### src/rtl/lcd_frame_writer_pkg.sv
// lcd_pkg: shared constants, FSM state type and buffer address helper for the
// LCD frame writer (2x16 HD44780-style display feeder).
// No ports; imported by lcd_frame_writer and its testbench.
package lcd_pkg;

  localparam logic [7:0] CMD_LINE0   = 8'h80;  // set DDRAM address, line 0 col 0
  localparam logic [7:0] CMD_LINE1   = 8'hC0;  // set DDRAM address, line 1 col 0
  localparam logic [7:0] CHAR_SPACE  = 8'h20;
  localparam int         FRAME_WORDS = 34;
  localparam logic [8:0] IDLE_WORD   = 9'h080; // harmless word parked on d_out

  typedef enum logic [2:0] {
    S_CLEAR,
    S_IDLE,
    S_FETCH,
    S_LOAD,
    S_WAIT_IDLE,
    S_WAIT_ACCEPT
  } state_t;

  // Frame word index -> character buffer address. Index 0 and the line-1
  // command index carry no character, so their result is unused.
  function automatic logic [4:0] buf_addr(input logic [5:0] idx, input int cols);
    logic [5:0] a;
    a = (idx <= 6'(cols)) ? idx - 6'd1 : idx - 6'd2;
    return a[4:0];
  endfunction

endpackage

### src/rtl/lcd_frame_writer_if.sv
// lcd_frame_writer_if: groups the host write port, refresh request and the
// LCD driver handshake.
//   wr_en/wr_addr/wr_data : host character write (addr 0-15 line 0, 16-31 line 1)
//   refresh               : single-cycle request to send the frame
//   lcd_busy              : busy_flag from the LCD driver
//   d_out                 : {rs, data[7:0]} to the driver's d_in
//   data_ready/frame_busy/frame_done : frame status
// master = host/driver side, slave = lcd_frame_writer.
interface lcd_frame_writer_if;
  logic       wr_en;
  logic [4:0] wr_addr;
  logic [7:0] wr_data;
  logic       refresh;
  logic       lcd_busy;
  logic [8:0] d_out;
  logic       data_ready;
  logic       frame_busy;
  logic       frame_done;

  modport master (
    output wr_en, wr_addr, wr_data, refresh, lcd_busy,
    input  d_out, data_ready, frame_busy, frame_done
  );

  modport slave (
    input  wr_en, wr_addr, wr_data, refresh, lcd_busy,
    output d_out, data_ready, frame_busy, frame_done
  );
endinterface

### src/rtl/lcd_frame_writer_char_buffer.sv
// lcd_char_buffer: 32x8 simple dual-port character RAM.
//   clock            : system clock
//   i_we/i_waddr/i_wdata : write port
//   i_re/i_raddr     : synchronous read port, 1-cycle latency
//   o_rdata          : read data (holds while i_re is low)
// A read and write to the same address in one cycle returns the old data.
// No reset: the parent clears the contents through the write port.
module lcd_char_buffer (
  input  logic       clock,
  input  logic       i_we,
  input  logic [4:0] i_waddr,
  input  logic [7:0] i_wdata,
  input  logic       i_re,
  input  logic [4:0] i_raddr,
  output logic [7:0] o_rdata
);

  logic [7:0] r_mem [32];
  logic [7:0] r_rdata;

  always_ff @(posedge clock) begin
    if (i_we) r_mem[i_waddr] <= i_wdata;
    if (i_re) r_rdata <= r_mem[i_raddr];
  end

  assign o_rdata = r_rdata;

endmodule

### src/rtl/lcd_frame_writer.sv
// lcd_frame_writer: holds a 32-character frame buffer and, on refresh,
// streams 34 words to the LCD driver: line-0 address, 16 chars, line-1
// address, 16 chars. Pacing comes only from the driver's busy flag; a word
// counts as accepted on the rising edge of lcd_busy.
//   clock          : 50 MHz system clock
//   internal_reset : synchronous active-high reset; re-clears the buffer
//   bus            : lcd_frame_writer_if.slave (host port + driver handshake)
// Parameters: NUM_COLS characters per line, AUTO_REFRESH restarts frames.
module lcd_frame_writer
  import lcd_pkg::*;
#(
  parameter int NUM_COLS     = 16,
  parameter bit AUTO_REFRESH = 1'b0
) (
  input  logic             clock,
  input  logic             internal_reset,
  lcd_frame_writer_if.slave bus
);

  localparam logic [5:0] LINE1_IDX = 6'(NUM_COLS + 1);
  localparam logic [5:0] LAST_IDX  = 6'(FRAME_WORDS - 1);

  state_t     r_state, w_state_nx;
  logic [5:0] r_idx;
  logic [4:0] r_clr;
  logic       r_pending;
  logic       r_busy_q;
  logic [8:0] r_d_out;
  logic       r_data_ready;
  logic       r_frame_busy;
  logic       r_frame_done;

  logic       w_start, w_load, w_accept;
  logic       w_rise, w_last, w_frame_busy;
  logic       w_we, w_re;
  logic [4:0] w_waddr, w_raddr;
  logic [7:0] w_wdata, w_rdata;
  logic [8:0] w_word;

  assign w_rise       = bus.lcd_busy & ~r_busy_q;
  assign w_last       = (r_idx == LAST_IDX);
  // The clear sweep counts as busy so the host sees the writer as unavailable.
  assign w_frame_busy = r_frame_busy | (r_state == S_CLEAR);

  // Clear sweep owns the write port; host writes are dropped meanwhile.
  always_comb begin
    w_we    = 1'b0;
    w_waddr = bus.wr_addr;
    w_wdata = bus.wr_data;
    if (r_state == S_CLEAR) begin
      w_we    = 1'b1;
      w_waddr = r_clr;
      w_wdata = CHAR_SPACE;
    end else if (!internal_reset) begin
      w_we    = bus.wr_en;
    end
  end

  // Read only in FETCH so a character is sampled exactly once per frame word.
  assign w_re    = (r_state == S_FETCH);
  assign w_raddr = buf_addr(r_idx, NUM_COLS);

  lcd_char_buffer u_buf (
    .clock   (clock),
    .i_we    (w_we),
    .i_waddr (w_waddr),
    .i_wdata (w_wdata),
    .i_re    (w_re),
    .i_raddr (w_raddr),
    .o_rdata (w_rdata)
  );

  always_comb begin
    if (r_idx == 6'd0)           w_word = {1'b0, CMD_LINE0};
    else if (r_idx == LINE1_IDX) w_word = {1'b0, CMD_LINE1};
    else                         w_word = {1'b1, w_rdata};
  end

  always_comb begin
    w_state_nx = r_state;
    w_start    = 1'b0;
    w_load     = 1'b0;
    w_accept   = 1'b0;
    case (r_state)
      S_CLEAR:
        if (r_clr == 5'd31) w_state_nx = S_IDLE;
      S_IDLE:
        if (bus.refresh || r_pending || AUTO_REFRESH) begin
          w_start    = 1'b1;
          w_state_nx = S_FETCH;
        end
      S_FETCH:
        w_state_nx = S_LOAD;
      // Present a word only while the driver is busy; the driver samples on
      // the first low cycle, so loading inside a low window could let it
      // write the stale word and raise busy for the wrong one.
      S_LOAD:
        if (bus.lcd_busy) begin
          w_load     = 1'b1;
          w_state_nx = S_WAIT_IDLE;
        end
      S_WAIT_IDLE:
        if (!bus.lcd_busy) w_state_nx = S_WAIT_ACCEPT;
      S_WAIT_ACCEPT:
        if (w_rise) begin
          w_accept   = 1'b1;
          w_state_nx = w_last ? S_IDLE : S_FETCH;
        end
      default:
        w_state_nx = S_CLEAR;
    endcase
  end

  always_ff @(posedge clock) begin
    if (internal_reset) begin
      r_state      <= S_CLEAR;
      r_idx        <= 6'd0;
      r_clr        <= 5'd0;
      r_pending    <= 1'b0;
      r_busy_q     <= 1'b0;
      r_d_out      <= IDLE_WORD;
      r_data_ready <= 1'b0;
      r_frame_busy <= 1'b0;
      r_frame_done <= 1'b0;
    end else begin
      r_state      <= w_state_nx;
      r_busy_q     <= bus.lcd_busy;
      r_frame_done <= 1'b0;
      if (r_state == S_CLEAR) r_clr <= r_clr + 5'd1;
      // Requests during a frame collapse into a single pending restart.
      if (w_start) begin
        r_idx        <= 6'd0;
        r_frame_busy <= 1'b1;
        r_pending    <= 1'b0;
      end else if (bus.refresh && w_frame_busy) begin
        r_pending    <= 1'b1;
      end
      if (w_load) begin
        r_d_out      <= w_word;
        r_data_ready <= 1'b1;
      end
      if (w_accept) begin
        r_data_ready <= 1'b0;
        if (w_last) begin
          r_d_out      <= IDLE_WORD;
          r_frame_busy <= 1'b0;
          r_frame_done <= 1'b1;
        end else begin
          r_idx        <= r_idx + 6'd1;
        end
      end
    end
  end

  assign bus.d_out      = r_d_out;
  assign bus.data_ready = r_data_ready;
  assign bus.frame_busy = w_frame_busy;
  assign bus.frame_done = r_frame_done;

endmodule

### src/flat_wrapper.sv
// flat-port wrapper written by rule: the top's interface ports become plain ports
module lcd_frame_writer_flat import lcd_pkg::*;
#(
  parameter int NUM_COLS     = 16,
  parameter bit AUTO_REFRESH = 1'b0
)
  (clock, internal_reset, bus_wr_en, bus_wr_addr, bus_wr_data, bus_refresh, bus_lcd_busy, bus_d_out, bus_data_ready, bus_frame_busy, bus_frame_done);
  lcd_frame_writer_if bus_i ();
  input  logic clock;
  input  logic internal_reset;
  input wire logic [$bits(bus_i.wr_en)-1:0] bus_wr_en;
  input wire logic [$bits(bus_i.wr_addr)-1:0] bus_wr_addr;
  input wire logic [$bits(bus_i.wr_data)-1:0] bus_wr_data;
  input wire logic [$bits(bus_i.refresh)-1:0] bus_refresh;
  input wire logic [$bits(bus_i.lcd_busy)-1:0] bus_lcd_busy;
  output wire logic [$bits(bus_i.d_out)-1:0] bus_d_out;
  output wire logic [$bits(bus_i.data_ready)-1:0] bus_data_ready;
  output wire logic [$bits(bus_i.frame_busy)-1:0] bus_frame_busy;
  output wire logic [$bits(bus_i.frame_done)-1:0] bus_frame_done;
  assign bus_i.wr_en = bus_wr_en;
  assign bus_i.wr_addr = bus_wr_addr;
  assign bus_i.wr_data = bus_wr_data;
  assign bus_i.refresh = bus_refresh;
  assign bus_i.lcd_busy = bus_lcd_busy;
  assign bus_d_out = bus_i.d_out;
  assign bus_data_ready = bus_i.data_ready;
  assign bus_frame_busy = bus_i.frame_busy;
  assign bus_frame_done = bus_i.frame_done;
  lcd_frame_writer #(.NUM_COLS(NUM_COLS), .AUTO_REFRESH(AUTO_REFRESH)) u_core (.clock(clock), .internal_reset(internal_reset), .bus(bus_i));
endmodule
### config.mk
export PLATFORM = asap7
export DESIGN_NAME = lcd_frame_writer_flat
export DESIGN_NICKNAME = d
export VERILOG_FILES = /design/src/rtl/lcd_frame_writer_pkg.sv /design/src/rtl/lcd_frame_writer_if.sv /design/src/rtl/lcd_frame_writer_char_buffer.sv /design/src/rtl/lcd_frame_writer.sv /design/src/flat_wrapper.sv
export SDC_FILE = /design/constraint.sdc
export NUM_CORES = 1
export LEC_CHECK = 0
export BUFFER_PORTS_ARGS = -buffer_cell BUFx2_ASAP7_75t_R
export CORE_MARGIN = 0.5
export CORE_UTILIZATION = 50
export CORNER = BC
export DETAILED_ROUTE_END_ITERATION = 8
export PLACE_DENSITY = 0.7
export REMOVE_ABC_BUFFERS = 1
export SLEW_MARGIN = 20
export SYNTH_ARGS = -nofsm -noshare
export SYNTH_HDL_FRONTEND = slang
export SYNTH_SLANG_ARGS = --single-unit
### constraint.sdc
# times in ps, capacitances in fF
create_clock -name clock -period 255 [get_ports clock]
set_input_delay 51 -clock clock [delete_from_list [all_inputs] [get_ports clock]]
set_output_delay 51 -clock clock [all_outputs]
set_load 5 [all_outputs]
# [Word level (Yosys, flattened, before mapping)]
# Memories as Yosys holds them, arrays and structs flattened. A register that Yosys moved wholly into a read port is not among the register bits.
# Index checks and enable logic that the tools add are counted.
[word_totals] regBits=28 latch_bits=0 ram_bits=256 rom_bits=0 inputBits=18 out_inout_bits=12 elab_cells=72 mem_count=1
[mem_list] name="u_core.u_buf.r_mem" words=32 width=8 rd=1 rd_clocked_by_memory_dff=1 write_ports=1 line="lcd_frame_writer_char_buffer.sv:18" text="logic [7:0] r_mem [32];"
[op_classes] addsub=4 n_mul=0 div_mod_pow=0 order_cmp=1 eq_ne=13 shift=0 muxes=32 n_bitwise=4 reduce_logical=8
[op_table] op="two-way mux 9 bit" count=5
[op_table] op="two-way mux 6 bit" count=3
[op_table] op="case mux 3 bit (6 select lines)" count=1
[op_table] op="two-way mux 3 bit" count=5
[op_table] op="two-way mux 1 bit" count=14
[op_table] op="two-way mux 5 bit" count=2
[op_table] op="two-way mux 8 bit" count=1
[op_table] op="adder 6 x 1 -> 6 bit, second input constant" count=1
[op_table] op="== test 3 x 2 -> 1 bit, second input constant" count=2
[op_table] op="== test 3 bit, second input constant" count=2
[op_table] op="== test 6 x 5 -> 1 bit, second input constant" count=1
[op_table] op="== test 6 bit, second input constant" count=1
[op_table] op="<= comparator 6 x 5 -> 1 bit, second input constant" count=1
[op_table] op="zero test 6 bit" count=1
[op_table] op="!= test 2 x 1 -> 1 bit, second input constant" count=3
[op_table] op="OR reduction 2 bit" count=3
[op_table] op="adder 5 x 1 -> 5 bit, second input constant" count=1
[op_table] op="== test 5 bit, second input constant" count=1
[op_table] op="AND reduction 5 bit" count=1
[op_table] op="subtractor 5 x 1 -> 5 bit, second input constant" count=1
[op_table] op="subtractor 5 x 2 -> 5 bit, second input constant" count=1
[op_table] op="!= test 2 bit, second input constant" count=2
[op_table] op="== test 3 x 1 -> 1 bit, second input constant" count=1
[op_table] op="zero test 3 bit" count=1
[op_table] op="6 further kinds" count=7

# [Longest topological paths before layout]
# Gate-level depths: netlist (run 1).
[depth] ltp_word=6 mapped_depth=11 ltp_nobuf=7

# [Cells and area by module]
# A second synthesis (run 1) with hierarchy kept.
[unflattened] cells_unflattened=1563 hier_area_um2=199.134
[modules_own_cells] mod="lcd_char_buffer" instances=1 cells_each=1366 area_each_um2=175.324 seq_area_each_um2=76.982
[modules_own_cells] mod="lcd_frame_writer" instances=1 cells_each=197 area_each_um2=23.809 seq_area_each_um2=8.165

# [Worst setup path after synthesis (run 1)]
# Ideal clock, no wire load.
[synth_timing] path_kind="input -> register" start="input internal_reset" end="memory u_core.u_buf.r_mem[23][5]" t_arrival_ps=231.1 required_time_ps=239.9 slack_ps=8.9 stages=11 path_buffers=4 path_cell_list="BUFx3 -> INVx1 -> AND4x1 -> AO21x2 -> NAND2x2 -> BUFx6f -> OR4x1 -> BUFx6f -> BUFx12f -> NAND2x1 -> OA21x2"
[synth_between] elab_chain_len=4
[synth_rtl] element="start, declared" line="flat_wrapper.sv:10" text="input logic internal_reset;"
[synth_rtl] element="two-way mux 1 bit" line="lcd_frame_writer.sv:54" text="end else if (!internal_reset) begin"
[synth_rtl] element="two-way mux 1 bit" line="lcd_frame_writer.sv:50" text="if (r_state == S_CLEAR) begin"
[synth_rtl] element="two-way mux 1 bit" line="lcd_frame_writer_char_buffer.sv:22" text="if (i_we) r_mem[i_waddr] <= i_wdata;"
[synth_rtl] element="two-way mux 1 bit (implied by the code)" line="lcd_frame_writer_char_buffer.sv:22"
[synth_rtl] element="end, declared" line="lcd_frame_writer_char_buffer.sv:18"
# No other way between the ends.

# [Worst setup path after layout (run 1)]
[layout_timing] start="register u_core.r_idx[0]" end="register u_core.u_buf.r_rdata[7] (netlist: u_core.u_buf.o_rdata[7]), read port of u_core.u_buf.r_mem"
[layout_between] elab_chain_len=2 word_cells_on_any_way=4 cone_classes="add/sub (2); order compare (1); mux (1)"
[layout_rtl] element="start, declared" line="lcd_frame_writer.sv:24" text="logic [5:0] r_idx;"
[layout_rtl] element="start signal, assigned" line="lcd_frame_writer.sv:149" text="r_idx <= r_idx + 6'd1;"
[layout_rtl] element="subtractor 5 x 2 -> 5 bit (tied with other cells)" line="lcd_frame_writer_pkg.sv:25" text="a = (idx <= 6'(cols)) ? idx - 6'd1 : idx - 6'd2;"
[layout_rtl] element="two-way mux 5 bit *" line="lcd_frame_writer_pkg.sv:25"
[layout_rtl] element="end, declared" line="lcd_frame_writer_char_buffer.sv:19" text="logic [7:0] r_rdata;"
# Mark *: on every way between the ends. The rest lies on a longest branch, timed or not.
# A chain may end at the register's enable or synchronous reset.

==> results of run 1 <==
## final timing paths
check / startpoint / to / slack, ps
setup / recovery: u_core.r_idx[0]$_SDFF_PP0_ / u_core.u_buf.o_rdata[7]$_DFFE_PP_ / 2
hold / removal: internal_reset / u_core.r_pending$_SDFFE_PP0P_ / 6
setup reg to reg: u_core.r_idx[0]$_SDFF_PP0_ / u_core.u_buf.o_rdata[7]$_DFFE_PP_ / 2
hold reg to reg: u_core.r_frame_busy$_SDFF_PP0_ / u_core.r_frame_busy$_SDFF_PP0_ / 41
## flip-flops by register name, summed over array words and instances, names as in the netlist
register and cells:
u_core.bus.d_out 9, u_core.bus.data_ready 1, u_core.bus.frame_done 1, u_core.r_busy_q 1
u_core.r_clr 5, u_core.r_frame_busy 1, u_core.r_idx 6, u_core.r_pending 1
u_core.r_state 3, u_core.u_buf.o_rdata 8, u_core.u_buf.r_mem 256
## metrics by stage
stage               power (mW)  area, sq um  TNS [ps]  cells  utilization [%]
floorplan                5.933        193.4     -6928   1409                -
global placement         6.383        206.9         0   1652            50.45
detailed placement       6.400        206.9         0   1652            50.45
CTS                      7.827        215.8         0   1715            52.62
global route             8.046        216.3         0   1719            52.74
finish                   7.831        216.3         0   1719            52.74
## cells by family (layout without fill, tap and decap cells)
logic type / after synthesis / in the layout
AO/OA/AOI/OAI: 569 / 569
XOR/XNOR: 7 / 7
AND/OR/NAND/NOR: 491 / 491
buffers and inverters: 185 / 210
flip-flops: 292 / 292
## cell type report
cell class                 instances  share of cell area [%]
clock buffer                      59                   3.937
timing repair buffer             100                   4.517
clock inverter                     1                 0.03371
multi-input combinational       1067                   49.09
tap                              150                   2.023
inverter                          50                   1.018
sequential                       292                   39.38
## metal layers
metal | global-route usage, % | vias up | share of wire, %
M7 | 0 | - | 0
M6 | 0 | 0 | 0.022
M1 | - | 5370 | -
M2 | 30.97 | 7972 | 42
M4 | 2.791 | 75 | 10
M5 | 2.307 | 2 | 1.9
M3 | 22.24 | 816 | 46
## tightest hold or removal path, delay by kind of cell
family                 cells  cell delay, ps
AO/OA/AOI/OAI              1               8
buffers and inverters      2              29
## power groups by stage
stage	sequential (mW)	combinational [mW]	clock, mW
floorplan	3.51	2.43	0
global placement	3.55	2.83	0
detailed placement	3.55	2.85	0
CTS	3.49	2.89	1.45
global route	3.53	3.01	1.51
finish	3.50	2.89	1.44
## cell usage in the layout (no fill, tap or decap), types with 45 or more instances in the layout
cell      Yosys  layout
BUFx2        73      45
NAND2x1      96      96
AO221x1      57      57
INVx1        50      49
OA21x2      162     162
BUFx3        29      46
NOR2x1      187     186
AO21x1      243     243
DFFHQNx1    292     291
AND2x2       85      85
## what timing repair did
action,CTS,global route
resized for setup,0,3
hold endpoints to repair,1,0
setup buffers,2,4
endpoints found under the setup margin,1,7
hold buffers,1,0
pin swaps,1,3
==> summary.md, run 1 <==
| Metric | Value |
|---|---|
| Die H | `21.29 um` |
| Max Clk Rate | `3950 MHz` |
| Most frequent CP cell | `OA211x2` |
| Slowest cell on the critical path | `DFFHQNx1` |
| Post-synthesis simple-gate area fraction | `21.77%` |
| Xor and xnor area share after synthesis | `0.5452%` |
| Switching part of the total | `30.68%` |
| Yosys cell types | `35` |
| Vias | `14.24k` |
| RSZ-0062 raised after global routing | `false` |
| Clock Path Buffers | `3` |
| Largest stage delay, worst path | `44 ps` |
| Ranking of synthesized cells by area | `DFFHQNx1 41%, AO21x1 10%, OA21x2 8.0%, NOR2x1 7.9%, NAND2x1 4.1%` |
| Via density | `8.281` |
| Initial detailed-routing violation count | `395` |
| CTS tree | `built` |
| Pins Over Slew Limit | `0` |
| Vias in the first global route | `12.14k` |
| Fin crit share | `99.29%` |
| Max-cap viol count | `0` |
| CP Capture Type | `flip-flop` |
| Placer Congestion | `0.5848` |
| Post-Syn Area | `205.9 sq um` |
| Grt total ovfl | `0` |
| Total of warnings raised by yosys | `1` |
| Maximum number of pins on one net before global-route repair | `53` |
| Post-Place Setup Slack | `9.777 ps` |
| # fillers | `2,071` |
| Clock power frac | `18.4%` |
| Worst Hold Depth | `3` |
| Initial Utilization | `50.21%` |
| Area share of the largest cell type after synthesis | `41.35%` |
| Slew HR | `62.66%` |
| I/O Pins | `30` |
| Final-stage net count | `1,564` |
| Comb pwr share | `37.0%` |
| Die W | `21.29 um` |
| Worst EP arrival | `315 ps` |
| Worst hold slack | `5.888 ps` |
| Power per Cell Area | `36,210 mW/mm^2` |
| Measured slew at the worst slew-check pin | `119.5 ps` |
| Worst path bufs/invs | `2` |
| Detailed-route wire length per cell | `2.639 um` |
| CP Depth | `8` |
| Wl on M2 | `1920 um` |
| VDD IR max | `15.48 mV` |
| CP Class | `flip-flop to flip-flop` |
| Root buf cell | `BUFx4` |
| Worst skew pair latency | `74 ps` |
| CTS Buf Count | `35` |
| Worst R2R Path Depth | `8` |
| Most frequent cell after synthesis | `DFFHQNx1` |
| Post-route worst setup slack | `1.817 ps` |
| Rows | `75` |
| Flops & latches, synth | `292` |
| H-Tree Depth | `2` |
| Crit-path cells | `INVx1 > NAND2x1 > NAND2x2 > BUFx10 > OA211x2 > AO32x1 > OA211x2 > AOI21x1` |
| TritonCTS Sinks | `292` |
| Critical path required time | `316 ps` |
| Cell count after synthesis | `1,544` |
| Reg clk slew, reported paths | `12 ps` |
| Sequential power share | `44.7%` |
| WL M3 | `2068 um` |
| GRT Overall Usage | `11.86%` |
| Worst min path class | `input port to flip-flop` |
| Routed WL | `4536 um` |
| Core area | `410.1 sq um` |
| Sw power | `2.403 mW` |
| Run status | `finished, final reports clean` |
| Inserted Diodes | `0` |
| M4 Routed Length | `461 um` |
| Share of cells above drive strength 1 | `34.61%` |
| Crit-path max FO | `48` |
| Compound-Gate Fraction of Synth Area | `29.21%` |
| Family with the most delay on the worst path | `compound AO/OA/AOI/OAI gates` |
| Sequential Area | `85.16 sq um` |
| Synth-to-Final Area Change | `5.028%` |
| Setup violators final | `0` |
| Leak pwr | `147.3 nW` |
| Area of the multi-input gates | `106.2 sq um` |
| Internal power | `5.428 mW` |
| Async S/R FF share, synth | `0%` |
| Tmin final | `253.2 ps` |
| Clock Skew | `5.664 ps` |
| Area leader, netlist | `DFFHQNx1` |
| Commonest cells post-synth | `292 x DFFHQNx1, 243 x AO21x1, 187 x NOR2x1` |
| Startpoint Class | `flip-flop` |
| PortBufs | `29` |
| Die area | `453.3 sq um` |
| DPL Wire Length | `2944 um` |
| Post-route ant nets | `0` |
| Sequential area share after synthesis | `41.35%` |
| First-pass DRT Iterations | `4` |
| Synth Area per Inst | `0.1334 sq um` |
| Primary FF master, synth | `DFFHQNx1` |
| Adder-cell share of the synthesized area | `0%` |
| Fin. Hold Viols | `0` |
| First-pass GRT wire length | `6835 um` |
| Largest family of logic cells by synthesized area | `compound AO/OA/AOI/OAI gates` |
| DRC | `0` |
Note: power is estimated with default switching activity, not from simulation.
==> run 2: changes to the inputs <==
- CORE_UTILIZATION: 50 -> 60
- HOLD_SLACK_MARGIN: unset -> 10.0
- PLACE_DENSITY: 0.7 -> 0.81
==> run 2 against run 1 <==
  * Core utilization increased by 11 points
  * Clock-buffer cell count decreased by 4
  * Non-clock buffer count decreased by 6
  * Combinational power decreased by 1%
  * Worst hold slack improved by 8.2 ps
  * Cell area decreased by 0.57%
  * Global-route usage increased by 1.2 points
  * Power decreased by 0.99%
  * Sequential power about the same
  * Register-to-register slack about the same
  * Critical endpoint unchanged
  * Largest cell class unchanged
==> summary.md, run 2 (same netlist as run 1, synthesis figures left out) <==
| Metric | Value |
|---|---|
| Rows | `68` |
| Worst Hold Depth | `4` |
| GRT Overall Usage | `13.06%` |
| First-pass GRT wire length | `6466 um` |
| Die area | `381.2 sq um` |
| Maximum number of pins on one net before global-route repair | `49` |
| Sequential Area | `85.15 sq um` |
| Setup violators final | `0` |
| Worst Hold Endpoint | `u_core.r_pending$_SDFFE_PP0P_` |
| DPL Wire Length | `2769 um` |
| Worst EP arrival | `313 ps` |
| Detailed-route wire length per cell | `2.476 um` |
| Worst R2R Start | `u_core.r_idx[1]$_SDFF_PP0_` |
| Measured slew at the worst slew-check pin | `115.6 ps` |
| VDD IR max | `8.326 mV` |
| Synth-to-Final Area Change | `4.425%` |
| CTS Buf Count | `34` |
| # fillers | `1,627` |
| Final-stage net count | `1,558` |
| I/O Pins | `30` |
| Initial Utilization | `60.72%` |
| Max-cap viol count | `0` |
| First-pass DRT Iterations | `4` |
| Crit-path max FO | `32` |
| Post-Place Setup Slack | `-0.3143 ps` |
| Grt total ovfl | `0` |
| Commonest non-fill, non-tap cell in the layout | `DFFHQNx1` |
| Area of the multi-input gates | `106.2 sq um` |
| Post-route ant nets | `0` |
| Vias in the first global route | `12.22k` |
| Max FFs per register | `256` |
| Reg clk slew, reported paths | `12 ps` |
| TritonCTS Sinks | `292` |
| Clock Path Buffers | `3` |
| CP Class | `flip-flop to flip-flop` |
| Slew HR | `63.89%` |
| Die H | `19.52 um` |
| Worst setup startpoint | `u_core.r_idx[1]$_SDFF_PP0_` |
| Share of cells above drive strength 1 | `34.17%` |
| Vias | `13.88k` |
| R2R Setup Slk | `1 ps` |
| Initial detailed-routing violation count | `420` |
| RR Endpoint | `u_core.u_buf.o_rdata[7]$_DFFE_PP_` |
| Post-route worst setup slack | `1.302 ps` |
| Critical path required time | `314 ps` |
| Pins Over Slew Limit | `0` |
| Routed WL | `4199 um` |
| Max Clk Rate | `3942 MHz` |
| Top reg by flops | `u_core.u_buf.r_mem` |
| Power per Cell Area | `36,060 mW/mm^2` |
| Die W | `19.52 um` |
| Worst min path class | `input port to flip-flop` |
| Min-delay src | `bus_refresh` |
| Leak pwr | `146.7 nW` |
| Via density | `8.182` |
| Final core occ | `63.41%` |
| Inserted Diodes | `0` |
| CP Capture Type | `flip-flop` |
| DRC | `0` |
| H-Tree Depth | `2` |
| Fin crit share | `99.49%` |
| Clock Skew | `4.853 ps` |
| Placer Congestion | `0.5947` |
| PortBufs | `29` |
| Root buf cell | `BUFx4` |
| Startpoint Class | `flip-flop` |
| CTS tree | `built` |
| Fin. Hold Viols | `0` |
| Core area | `339.1 sq um` |
| Worst R2R Path Depth | `9` |
| Worst skew pair latency | `70 ps` |
| Most frequent cells in the layout | `292 x DFFHQNx1, 243 x AO21x1, 187 x NOR2x1` |
| Run status | `finished, final reports clean` |
| Tmin final | `253.7 ps` |
## run 2: cell count changes in the layout (fill, tap and decap cells not counted), sizes merged
cell  change
OA21      +1
BUF      -10
## run 2: layout make-up
| class | instances | area share, % |
|---|---|---|
| Inverter | 50 | 1.031 |
| Sequential cell | 292 | 39.60 |
| Tap cell | 136 | 1.844 |
| Timing Repair Buffer | 94 | 4.265 |
| Clock inverter | 1 | 0.03391 |
| Multi-Input combinational cell | 1068 | 49.39 |
| Clock buffer | 55 | 3.831 |
## run 2: power by group
group | total (mW) | switching (mW) | internal [mW]
clock | 1.41 | 0.608 | 0.804
combinational | 2.85 | 1.29 | 1.56
sequential | 3.49 | 0.470 | 3.02
## run 2: repair_timing
item                                    CTS  global route
hold endpoints to repair                  7             0
gates resized for setup                   0             4
hold buffers                              2             0
endpoints found under the setup margin    0             9
setup buffers                             0             4
## run 2: layer usage
metal  up-vias  global-route usage (%)  wire, um
M6           0                       0         0
M7           -                       0         0
M5           0                   2.446       104
M1        5357                       -         -
M3         897                   25.40      1994
M4          85                   2.637       485
M2        7538                   33.42      1615
## run 2: worst max-delay path, stage by stage (launching register included)
cell,delay (ps)
DFFHQNx1,42
BUFx6f,20
AND4x1,28
OR3x2,24
NAND2x2,11
BUFx6f,20
OA211x2,27
AO32x1,25
OA211x2,27
AOI21x1,10
## run 2: worst max-delay path by stage
| stage | endpoint | cells past startpoint |
|---|---|---|
| floorplan | u_core.u_buf.o_rdata[0]$_DFFE_PP_ | 7 |
| global placement | u_core.u_buf.o_rdata[0]$_DFFE_PP_ | 9 |
| detailed placement | u_core.u_buf.o_rdata[0]$_DFFE_PP_ | 9 |
| CTS | u_core.u_buf.o_rdata[7]$_DFFE_PP_ | 9 |
| global route | u_core.u_buf.o_rdata[7]$_DFFE_PP_ | 9 |
| finish | u_core.u_buf.o_rdata[7]$_DFFE_PP_ | 9 |
## run 2: per-stage QoR
step | instances | TNS (ps) | hold slack (ps) | area (sq um) | total power [mW]
floorplan | 1409 | -6928 | 39.07 | 193.4 | 5.933
detailed placement | 1633 | -0.3143 | 41.86 | 206.0 | 6.369
finish | 1696 | 0 | 14.11 | 215.0 | 7.754
global route | 1696 | -0.4201 | 12.76 | 215.0 | 7.954
CTS | 1691 | 0 | 11.90 | 214.5 | 7.744
global placement | 1633 | 0 | 41.32 | 206.0 | 6.344
==> run 3: changes to the inputs <==
- PLACE_DENSITY: 0.81 -> unset
- PLACE_DENSITY_LB_ADDON: unset -> 0.25
- SKIP_CTS_REPAIR_TIMING: unset -> 1
==> run 3 against run 2 <==
  * Power up 0.82%
  * Worst hold slack better by 3.7 ps
  * Final cell count up 0.83%
  * Combinational power about the same
  * Cell area up 0.54%
  * Sequential power about the same
  * Register-to-register slack better by 2 ps
  * Core utilization up 0.34 points
  * Wire length up 0.55%
  * Setup slack better by 1.7 ps
  * First-iteration DRC count up 0.24%
  * Die area unchanged
  * Largest power group unchanged
==> summary.md, run 3 (same netlist as run 1, synthesis figures left out) <==
| Metric | Value |
|---|---|
| Final core occ | `63.76%` |
| H-Tree Depth | `2` |
| DRC | `0` |
| Busiest layer in global routing | `M2` |
| GRT Overall Usage | `13.26%` |
| First-pass GRT wire length | `6505 um` |
| Fin crit share | `98.82%` |
| Slew HR | `64.57%` |
| Core area | `339.1 sq um` |
| Clock Skew | `5.525 ps` |
| CTS Buf Count | `35` |
| TritonCTS Sinks | `292` |
| Pins Over Slew Limit | `0` |
| Post-route ant nets | `0` |
| Die H | `19.52 um` |
| Critical path required time | `317 ps` |
| Routed WL | `4222 um` |
| R2R Setup Slk | `3 ps` |
| Initial Utilization | `60.72%` |
| GR Layer Usage M2 | `34.78%` |
| DPL Wire Length | `2884 um` |
| Setup violators final | `0` |
| Measured slew at the worst slew-check pin | `113.4 ps` |
| PortBufs | `29` |
| Worst Setup EP | `u_core.u_buf.o_rdata[1]$_DFFE_PP_` |
| M4 usage | `3.228%` |
| Worst R2R Start | `u_core.r_idx[1]$_SDFF_PP0_` |
| CP Capture Type | `flip-flop` |
| Power per Cell Area | `36,160 mW/mm^2` |
| Root buf cell | `BUFx4` |
| Grt total ovfl | `0` |
| Max-cap viol count | `0` |
| Clock Path Buffers | `3` |
| Die W | `19.52 um` |
| Leak pwr | `147.7 nW` |
| RR Endpoint | `u_core.u_buf.o_rdata[1]$_DFFE_PP_` |
| Vias in the first global route | `12.04k` |
| Initial detailed-routing violation count | `421` |
| Startpoint Class | `flip-flop` |
| Rows | `68` |
| Max FFs per register | `256` |
| Power Total | `7.817 mW` |
| Synth-to-Final Area Change | `4.992%` |
| Via density | `8.144` |
| CP Class | `flip-flop to flip-flop` |
| Tmin final | `252.0 ps` |
| M3 Track Usage GR | `24.80%` |
| Worst min path class | `input port to flip-flop` |
| VDD IR max | `7.768 mV` |
| Worst setup startpoint | `u_core.r_idx[1]$_SDFF_PP0_` |
| Final-stage net count | `1,570` |
| Top reg by flops | `u_core.u_buf.r_mem` |
| Die area | `381.2 sq um` |
| Dpl cell area | `207.1 sq um` |
| Commonest non-fill, non-tap cell in the layout | `DFFHQNx1` |
| First-pass DRT Iterations | `4` |
| Inserted Diodes | `0` |
| Placer Congestion | `0.6367` |
| Maximum number of pins on one net before global-route repair | `49` |
| Fin area | `216.2 sq um` |
| Most frequent cells in the layout | `291 x DFFHQNx1, 243 x AO21x1, 187 x NOR2x1` |
| Worst skew pair latency | `71 ps` |
| Reg clk slew, reported paths | `12 ps` |
| Share of cells above drive strength 1 | `34.75%` |
| Worst EP arrival | `314 ps` |
| Run status | `finished, final reports clean` |
| Crit-path max FO | `48` |
| I/O Pins | `30` |
| CTS tree | `built` |
| Vias | `13.93k` |
| Max Clk Rate | `3968 MHz` |
| Worst R2R Path Depth | `8` |
| Fin. Hold Viols | `0` |
| Detailed-route wire length per cell | `2.469 um` |
## run 3: cell count changes in the layout (fill, tap and decap cells not counted)
cell      previous run  this run
BUFx3               39        49
INVx3                1         2
DFFHQNx2             0         1
INVx5                0         1
INVx2                2         1
DFFHQNx1           292       291
INVx1               48        49
BUFx4f               4         7
BUFx12               4         3
## run 3: critical path, cell delays in order (launching register included)
cell and delay (ps):
DFFHQNx2 55, AND4x1 30, OR3x2 25, NAND2x2 10
BUFx6f 23, OR2x2 23, AO32x1 27, AO221x1 28
AOI21x1 9
## run 3: worst min-delay path by stage
| stage | startpoint | to | cells after the start |
|---|---|---|---|
| 6_report | bus_lcd_busy | u_core.r_busy_q$_SDFF_PP0_ | 3 |
| 5_1_grt | bus_lcd_busy | u_core.r_busy_q$_SDFF_PP0_ | 3 |
| 4_1_cts | bus_lcd_busy | u_core.r_busy_q$_SDFF_PP0_ | 2 |
| 3_5_place_dp | u_core.r_frame_busy$_SDFF_PP0_ | u_core.r_frame_busy$_SDFF_PP0_ | 1 |
| 3_3_place_gp | u_core.r_frame_busy$_SDFF_PP0_ | u_core.r_frame_busy$_SDFF_PP0_ | 1 |
| 2_1_floorplan | u_core.bus.d_out[6]$_SDFF_PP0_ | u_core.bus.d_out[6]$_SDFF_PP0_ | 1 |
## run 3: routing by layer
metal | wire (um) | vias up
M6 | 0 | 0
M1 | - | 5383
M3 | 1931 | 844
M2 | 1745 | 7629
M5 | 83 | 0
M4 | 462 | 70
M7 | 0 | -
## run 3: area by class of cell
type                            count  area (sq um)
Clock buffer                       56         8.281
Clock inverter                      3        0.2479
Fill cell                        1695         122.9
Inverter                           50         2.202
Multi-Input combinational cell   1068         106.2
Sequential cell                   292         85.16
Tap cell                          136         3.966
Timing Repair Buffer              105         10.12
## run 3: power by group
part           total (mW)  leakage, nW  switching, mW  internal (mW)
Sequential           3.50         42.0          0.479           3.03
Clock                1.43         7.12          0.627          0.805
Combinational        2.88         98.6           1.30           1.58
Total                7.82          148           2.40           5.42
## run 3: metrics by stage
stage	hold WS, ps	setup TNS (ps)	worst slack [ps]	instances
global route	13.53	-0.3709	-0.3709	1710
detailed placement	40.76	-0.8233	-0.8233	1645
CTS	3.266	0	0.6845	1704
finish	17.76	0	3.013	1710
global placement	40.26	0	2.425	1645
floorplan	39.07	-6928	-267.1	1409
